`src/rtl/fft_frame_pkg.sv`:
```
// Purpose : shared constants, FSM state type and sample helpers for fft_frame_loader.
// Latency : n/a (package only).
// Backpr. : n/a.
// Contents: FRAME_LEN, SAMPLE_W, OUT_W, IDX_W, state_e, sext_sample(), and when
//           FFT_FRAME_LOADER_WINDOW_EN is defined, the WIN Hann table and win_sample().
package fft_frame_pkg;

  localparam int FRAME_LEN = 16;
  localparam int SAMPLE_W  = 10;
  localparam int OUT_W     = 16;
  localparam int IDX_W     = 4;

  typedef enum logic {
    ST_IDLE   = 1'b0,
    ST_STREAM = 1'b1
  } state_e;

  // Sign-extend a raw 10-bit two's complement tap to the output width.
  function automatic logic [OUT_W-1:0] sext_sample(input logic [SAMPLE_W-1:0] s);
    return {{(OUT_W-SAMPLE_W){s[SAMPLE_W-1]}}, s};
  endfunction

`ifdef FFT_FRAME_LOADER_WINDOW_EN
  // Periodic 16-point Hann window scaled so the peak (index 8) is exactly 256.
  localparam logic [8:0] WIN [FRAME_LEN] = '{
    9'd0,   9'd10,  9'd37,  9'd79,  9'd128, 9'd177, 9'd219, 9'd246,
    9'd256, 9'd246, 9'd219, 9'd177, 9'd128, 9'd79,  9'd37,  9'd10
  };

  // sample * w >>> 8. Since w <= 256 the result always fits back into
  // SAMPLE_W signed bits, so truncating the shifted product is lossless.
  function automatic logic [OUT_W-1:0] win_sample(input logic [SAMPLE_W-1:0] s,
                                                  input logic [8:0]          w);
    logic signed [SAMPLE_W+9:0] prod;
    prod = $signed(s) * $signed({1'b0, w});
    prod = prod >>> 8;
    return OUT_W'(prod);
  endfunction
`endif

endpackage

```
`src/rtl/pulse_sync.sv`:
```
// Purpose : 2-flop synchroniser for an asynchronous level plus rising-edge detector.
// Latency : pulse_o asserts 2-3 clk edges after async_i rises (one-clk pulse).
// Backpr. : none; every synchronised rising edge produces exactly one pulse.
// Ports   : clk_i, rst_n_i (async active-low), async_i (foreign-domain level),
//           pulse_o (one-cycle event in clk_i domain).
module pulse_sync (
  input  logic clk_i,
  input  logic rst_n_i,
  input  logic async_i,
  output logic pulse_o
);

  // [0] metastability catcher, [1] synchronised level, [2] delayed copy for edge detect
  logic [2:0] sync_q;

  always_ff @(posedge clk_i or negedge rst_n_i) begin
    if (!rst_n_i) begin
      sync_q <= '0;
    end else begin
      sync_q <= {sync_q[1:0], async_i};
    end
  end

  assign pulse_o = sync_q[1] & ~sync_q[2];

endmodule

```
`src/rtl/fft_frame_loader.sv`:
```
// Purpose : snapshots a 16-tap sample delay line every HOP new-sample events and
//           streams it as one 16-word frame (oldest first) to a downstream FFT.
// Latency : out_valid rises the clk edge after the snapshot; new_t to snapshot is
//           3 clk edges through the synchroniser.
// Backpr. : valid/ready per word; outputs hold during stalls. A trigger arriving
//           while a frame is still streaming is dropped and counted in overrun_cnt.
// Ports   : clk, reset (async active-low), new_t (async sample flag), t0..t15 taps
//           (t0 newest, 10-bit signed in [9:0]), out_data/out_valid/out_ready/
//           out_sop/out_eop/out_idx stream, busy, overrun_cnt (saturating).
// Config  : define FFT_FRAME_LOADER_WINDOW_EN to apply the Hann window to out_data.
module fft_frame_loader
  import fft_frame_pkg::*;
#(
  parameter int HOP   = 4,  // events between frame starts, 1..16
  parameter int OVR_W = 8
) (
  input  logic             clk,
  input  logic             reset,
  input  logic             new_t,
  input  logic [15:0]      t0,
  input  logic [15:0]      t1,
  input  logic [15:0]      t2,
  input  logic [15:0]      t3,
  input  logic [15:0]      t4,
  input  logic [15:0]      t5,
  input  logic [15:0]      t6,
  input  logic [15:0]      t7,
  input  logic [15:0]      t8,
  input  logic [15:0]      t9,
  input  logic [15:0]      t10,
  input  logic [15:0]      t11,
  input  logic [15:0]      t12,
  input  logic [15:0]      t13,
  input  logic [15:0]      t14,
  input  logic [15:0]      t15,
  output logic [OUT_W-1:0] out_data,
  output logic             out_valid,
  input  logic             out_ready,
  output logic             out_sop,
  output logic             out_eop,
  output logic [IDX_W-1:0] out_idx,
  output logic             busy,
  output logic [OVR_W-1:0] overrun_cnt
);

  localparam int               HOP_W    = (HOP > 1) ? $clog2(HOP) : 1;
  localparam int               WARM_W   = $clog2(FRAME_LEN + 1);
  localparam logic [IDX_W-1:0] LAST_IDX = IDX_W'(FRAME_LEN - 1);

  // ---------------------------------------------------------------------------
  // Tap gathering: only [9:0] of each tap carries the sample.
  // ---------------------------------------------------------------------------
  logic [SAMPLE_W-1:0] tap_w [FRAME_LEN];
  logic                unused_tap_hi;

  assign tap_w[0]  = t0[SAMPLE_W-1:0];
  assign tap_w[1]  = t1[SAMPLE_W-1:0];
  assign tap_w[2]  = t2[SAMPLE_W-1:0];
  assign tap_w[3]  = t3[SAMPLE_W-1:0];
  assign tap_w[4]  = t4[SAMPLE_W-1:0];
  assign tap_w[5]  = t5[SAMPLE_W-1:0];
  assign tap_w[6]  = t6[SAMPLE_W-1:0];
  assign tap_w[7]  = t7[SAMPLE_W-1:0];
  assign tap_w[8]  = t8[SAMPLE_W-1:0];
  assign tap_w[9]  = t9[SAMPLE_W-1:0];
  assign tap_w[10] = t10[SAMPLE_W-1:0];
  assign tap_w[11] = t11[SAMPLE_W-1:0];
  assign tap_w[12] = t12[SAMPLE_W-1:0];
  assign tap_w[13] = t13[SAMPLE_W-1:0];
  assign tap_w[14] = t14[SAMPLE_W-1:0];
  assign tap_w[15] = t15[SAMPLE_W-1:0];

  assign unused_tap_hi = ^{t0[15:SAMPLE_W],  t1[15:SAMPLE_W],  t2[15:SAMPLE_W],  t3[15:SAMPLE_W],
                           t4[15:SAMPLE_W],  t5[15:SAMPLE_W],  t6[15:SAMPLE_W],  t7[15:SAMPLE_W],
                           t8[15:SAMPLE_W],  t9[15:SAMPLE_W],  t10[15:SAMPLE_W], t11[15:SAMPLE_W],
                           t12[15:SAMPLE_W], t13[15:SAMPLE_W], t14[15:SAMPLE_W], t15[15:SAMPLE_W]};

  // ---------------------------------------------------------------------------
  // Event generation, warm-up and hop counting
  // ---------------------------------------------------------------------------
  logic evt_w;

  pulse_sync u_sync (
    .clk_i   (clk),
    .rst_n_i (reset),
    .async_i (new_t),
    .pulse_o (evt_w)
  );

  logic [WARM_W-1:0] warm_q, warm_d;
  logic [HOP_W-1:0]  hop_q,  hop_d;
  logic              trig_w;
  logic              warm_ok_w;

  // The trigger fires on the HOP-th event; the counter wraps on that same event.
  assign trig_w = evt_w && (hop_q == HOP_W'(HOP - 1));

  // warm_q counts events already seen; a trigger is itself an event, so the
  // frame may start on the event that brings the total to FRAME_LEN.
  assign warm_ok_w = (warm_q >= WARM_W'(FRAME_LEN - 1));

  always_comb begin
    hop_d  = hop_q;
    warm_d = warm_q;
    if (evt_w) begin
      hop_d = trig_w ? '0 : hop_q + HOP_W'(1);
      if (warm_q != WARM_W'(FRAME_LEN)) begin
        warm_d = warm_q + WARM_W'(1);
      end
    end
  end

  // ---------------------------------------------------------------------------
  // Frame FSM, snapshot buffer and overrun counter
  // ---------------------------------------------------------------------------
  state_e              state_q, state_d;
  logic [IDX_W-1:0]    idx_q,   idx_d;
  logic [OVR_W-1:0]    ovr_q,   ovr_d;
  logic [SAMPLE_W-1:0] buf_q [FRAME_LEN];
  logic [SAMPLE_W-1:0] buf_d [FRAME_LEN];

  always_comb begin
    state_d = state_q;
    idx_d   = idx_q;
    ovr_d   = ovr_q;
    buf_d   = buf_q;
    case (state_q)
      ST_IDLE: begin
        // Triggers during warm-up are simply discarded, not counted as overruns.
        if (trig_w && warm_ok_w) begin
          state_d = ST_STREAM;
          idx_d   = '0;
          // Word 0 is the oldest tap (t15), word 15 the newest (t0).
          for (int i = 0; i < FRAME_LEN; i++) begin
            buf_d[i] = tap_w[FRAME_LEN-1-i];
          end
        end
      end
      ST_STREAM: begin
        // Includes a trigger landing on the final transfer edge: the frame is
        // still owned at that point, so the trigger is lost.
        if (trig_w && (ovr_q != '1)) begin
          ovr_d = ovr_q + OVR_W'(1);
        end
        if (out_ready) begin
          if (idx_q == LAST_IDX) begin
            state_d = ST_IDLE;
            idx_d   = '0;
          end else begin
            idx_d = idx_q + IDX_W'(1);
          end
        end
      end
      default: begin
        state_d = ST_IDLE;
      end
    endcase
  end

  always_ff @(posedge clk or negedge reset) begin
    if (!reset) begin
      state_q <= ST_IDLE;
      idx_q   <= '0;
      ovr_q   <= '0;
      hop_q   <= '0;
      warm_q  <= '0;
      for (int i = 0; i < FRAME_LEN; i++) begin
        buf_q[i] <= '0;
      end
    end else begin
      state_q <= state_d;
      idx_q   <= idx_d;
      ovr_q   <= ovr_d;
      hop_q   <= hop_d;
      warm_q  <= warm_d;
      buf_q   <= buf_d;
    end
  end

  // ---------------------------------------------------------------------------
  // Output stage: all outputs decode from registered state, so they are stable
  // across stalls and drop to zero as soon as reset asserts.
  // ---------------------------------------------------------------------------
  logic [SAMPLE_W-1:0] cur_w;
  logic [OUT_W-1:0]    word_w;

  assign cur_w = buf_q[idx_q];

`ifdef FFT_FRAME_LOADER_WINDOW_EN
  assign word_w = win_sample(cur_w, WIN[idx_q]);
`else
  assign word_w = sext_sample(cur_w);
`endif

  assign out_valid   = (state_q == ST_STREAM);
  assign busy        = (state_q == ST_STREAM);
  assign out_idx     = idx_q;
  assign out_sop     = out_valid && (idx_q == '0);
  assign out_eop     = out_valid && (idx_q == LAST_IDX);
  assign out_data    = out_valid ? word_w : '0;
  assign overrun_cnt = ovr_q;

endmodule

```
`config.mk`:
```
export PLATFORM = asap7
export DESIGN_NAME = fft_frame_loader
export DESIGN_NICKNAME = d
export VERILOG_FILES = /design/src/rtl/fft_frame_pkg.sv /design/src/rtl/pulse_sync.sv /design/src/rtl/fft_frame_loader.sv
export SDC_FILE = /design/constraint.sdc
export NUM_CORES = 1
export LEC_CHECK = 0
export ABC_AREA = 1
export BUFFER_PORTS_ARGS = -buffer_cell BUFx2_ASAP7_75t_R
export CAP_MARGIN = 20
export CORE_MARGIN = 1.5
export CORE_UTILIZATION = 30
export CORNER = TC
export CTS_CLUSTER_DIAMETER = 50
export CTS_CLUSTER_SIZE = 16
export DETAILED_ROUTE_END_ITERATION = 12
export HOLD_SLACK_MARGIN = 10.0
export MAX_ROUTING_LAYER = M5
export PLACE_DENSITY_LB_ADDON = 0.3
export SLEW_MARGIN = 20
export SYNTH_ARGS = -nofsm -noshare
export SYNTH_HDL_FRONTEND = slang
export SYNTH_SLANG_ARGS = --single-unit
```
`constraint.sdc`:
```
# times in ps, capacitances in fF
create_clock -name clk -period 280 [get_ports clk]
set_input_delay 28 -clock clk [delete_from_list [all_inputs] [get_ports clk]]
set_output_delay 28 -clock clk [all_outputs]
set_load 1 [all_outputs]
```
==> flow_metrics.py <==
metrics = {
    "pwr": {
        "power_density_mw_per_mm2": 22500,
        "ir_drop_uv": 9120,
        "p_leak_nw": 214,
    },
    "detailed_routing": {
        "drcViolationCount": 0,
        "num_vias": 15100,
        "wire_per_inst_um": 2.15,
        "firstDrtPassIters": 4,
        "routed_wl_um": 5150,
        "ant_nets": 0,
        "viasPerCell": 6.30,
        "first_iter_violations": 348,
    },
    "critical_path": {
        "arrival_ps": 339,
        "r2r_slack_ps": -21,
        "path_max_fanout": 9,
        "cpPeakStageDelay_ps": 60,
        "path_class": "reg2out",
        "cp.depth": 9,
        "cp_top_family": "buffers and inverters",
        "ff2ff_path_depth": 8,
        "worst_setup_path_start_kind": "flop",
        "crit_required_ps": 252,
        "worstPathCellList": "BUFx6f > INVx8 > BUFx4 > NOR2x1 > OAI21x1 > AOI21x1 > NOR2x1 > AOI21x1 > BUFx2",
        "path_buf_inv": 4,
        "setup.worst_path.start": "out_idx[0]",
        "endpoint_kind": "output port",
        "endpoint": "out_data[5]",
        "reg2reg_to": "buf_q[8]",
        "r2r_start": "hop_q[1]",
        "slowest_stage": "DFFASRHQNx1",
    },
    "sta": {
        "setup_slack_ps": -86.7,
        "rsz0062_at_grt": "true",
        "finalHoldWorstSlack_ps": 13.3,
        "setup_viol_count_final": 65,
        "maxSlewHeadroom": 0.388,
        "fin_setup_tns_ps": -2067,
        "fin_worst_skew_ps": 8.29,
        "finalCritPeriodShare": 1.31,
        "slew_violations": 0,
        "max_freq_ghz": 2.73,
        "fin_crit_ps": 367,
        "hold_viol_final": 0,
        "worst_pin_slew_ps": 196,
    },
    "finish": {
        "drive_above_1_share": 0.377,
        "layout_common_cells": "BUFx2 (640), DFFASRHQNx1 (183), TIEHIx1 (183), NOR2x1 (182), INVx1 (177)",
        "multi_input_area_um2": 81.8,
        "syn_to_final_growth_pct": 48.3,
        "fill_cells": 2873,
        "layout_commonest_cell": "BUFx2",
        "instances_no_fill": 2393,
        "design_area_um2": 248,
        "regArea_um2": 69.4,
        "diodes": 0,
        "fin_nets": 2466,
    },
    "floorplan": {
        "start_util": 0.302,
        "core_area_um2": 554,
        "io_pins": 292,
        "rows": 87,
        "die_h_um": 26.6,
        "die_area_um2": 708,
        "die_x_um": 26.6,
    },
    "status": {
        "outcome": "finished with violations",
        "violations": "negative setup slack",
    },
    "synthesis": {
        "ys_warn_count": 1,
        "synth_cells": 1344,
        "synthXorXnorAreaFrac": 0.0105,
        "synth_fa_ha_area_frac": 0,
        "synth_comb_area_leader": "simple AND/OR/NAND/NOR gates",
        "synth_async_sr_flop_share": 1.00,
        "yosys.area_share.simple": 0.278,
        "syn_area_per_cell_um2": 0.124,
        "syn_area_um2": 167,
        "yosysSeqAreaShare": 0.415,
        "ys_types": 24,
        "ys.flop_type": "DFFASRHQNx1",
        "synth_compound_area_frac": 0.199,
        "synth-seq-cells": 183,
    },
    "placement": {
        "dpl.hpwl_um": 3270,
        "io_buffers": 195,
        "dp.cells": 1847,
        "routabilityCongestion": 0.590,
        "place_area_um2": 194,
    },
    "clock_network": {
        "htreeDepth": 4,
        "insertion_delay_ps": 85,
        "cts.path.max_buffers": 2,
        "clock_sinks": 183,
        "numCtsBuffers": 17,
        "cts_tree": "done",
        "clk_pin_slew_ps": 15,
        "cts_root_buf": "BUFx8",
    },
    "hold_path": {
        "hold_class": "in2reg",
    },
    "global_route": {
        "overflow": 0,
        "grt_pass1_wl_um": 7140,
        "grt_pass1_vias": 13800,
        "globalRouteTotalUtil": 0.104,
        "grt_max_degree": 99,
    },
    "job": {
        "cap_violations": 0,
    },
}
metrics by stage:
step | worst slack (ps) | total power, mW | util
global placement | -18.3 | 4.25 | 0.351
detailed placement | -19.1 | 4.27 | 0.351
floorplan | 2.21 | 3.74 | -
finish | -86.7 | 5.58 | 0.448
CTS | -87.7 | 5.33 | 0.419
global route | -101 | 5.79 | 0.448
timing repair:
item / CTS / global route
pin swaps: 8 / 135
setup endpoints to repair: 45 / 154
endpoints found under the hold margin: 324 / 37
gates cloned: 4 / 25
setup buffers: 4 / 21
hold buffers: 380 / 81
resized for setup: 51 / 91
synth_stat cells (2+ instances only):
cell / count / area [um^2]
AND2x2: 6 / 0.525
OAI21x1: 107 / 12.5
BUFx2: 97 / 7.07
DFFASRHQNx1: 183 / 69.4
AOI21x1: 52 / 6.07
OA21x2: 4 / 0.408
NAND2x1: 170 / 14.9
XOR2x2: 10 / 1.60
NAND2x2: 2 / 0.292
INVx1: 181 / 7.92
AO21x1: 164 / 14.3
BUFx3: 12 / 1.05
INVx2: 2 / 0.117
NOR2x1: 183 / 16.0
OR3x1: 162 / 14.2
registers in the layout, indices dropped and copies added (netlist names):
name / count
warm_q: 5
out_idx: 4
u_sync.sync_q: 3
hop_q: 2
overrun_cnt: 8
buf_q: 160
busy: 1
layout make-up:
class | count | share of cell area
clock buffer | 20 | 0.0237
tap | 174 | 0.0205
tie | 183 | 0.0323
timing repair buffer | 767 | 0.272
sequential | 183 | 0.280
multi-input combinational | 867 | 0.330
inverter | 184 | 0.0337
timing repair inverter | 3 | 0.00123
clock inverter | 12 | 0.00788
layer usage:
metal | global-route usage | vias up | wire [um]
M4 | 0.0212 | 131 | 388
M2 | 0.183 | 8386 | 2040
M6 | - | 0 | 0
M1 | - | 5786 | -
M5 | 0.0246 | 0 | 164
M3 | 0.162 | 769 | 2560
M7 | - | - | 0
cell families (layout without fill, tap and decap cells):
family | after synthesis | count (layout)
AND/OR/NAND/NOR | 529 | 529
AO/OA/AOI/OAI | 327 | 327
buffers and inverters | 293 | 986
flip-flops | 183 | 183
XOR/XNOR | 11 | 11
other | 1 | 183
power breakdown:
| part | internal (mW) | switching [mW] | total (mW) |
|---|---|---|---|
| registers | 1.32 | 0.265 | 1.58 |
| clock network | 0.475 | 0.365 | 0.840 |
| logic | 1.40 | 1.75 | 3.15 |
| total | 3.19 | 2.38 | 5.58 |
worst min-delay path: stages:
cell	delay (ps)
BUFx2	15
BUFx2	17
BUFx2	17
INVx1	6
OR3x1	17
NAND2x1	9
worst min-delay path by stage:
stage	startpoint	to	slack (ps)	cells after the start
global placement	reset	overrun_cnt[7]	33	1
finish	t15[0]	buf_q[150]	13	6
global route	t2[0]	buf_q[20]	10	6
detailed placement	reset	overrun_cnt[7]	33	1
floorplan	reset	buf_q[0]	7	0
CTS	new_t	u_sync.sync_q[0]	-26	3
No activity file was read; power rests on OpenSTA's default activity.
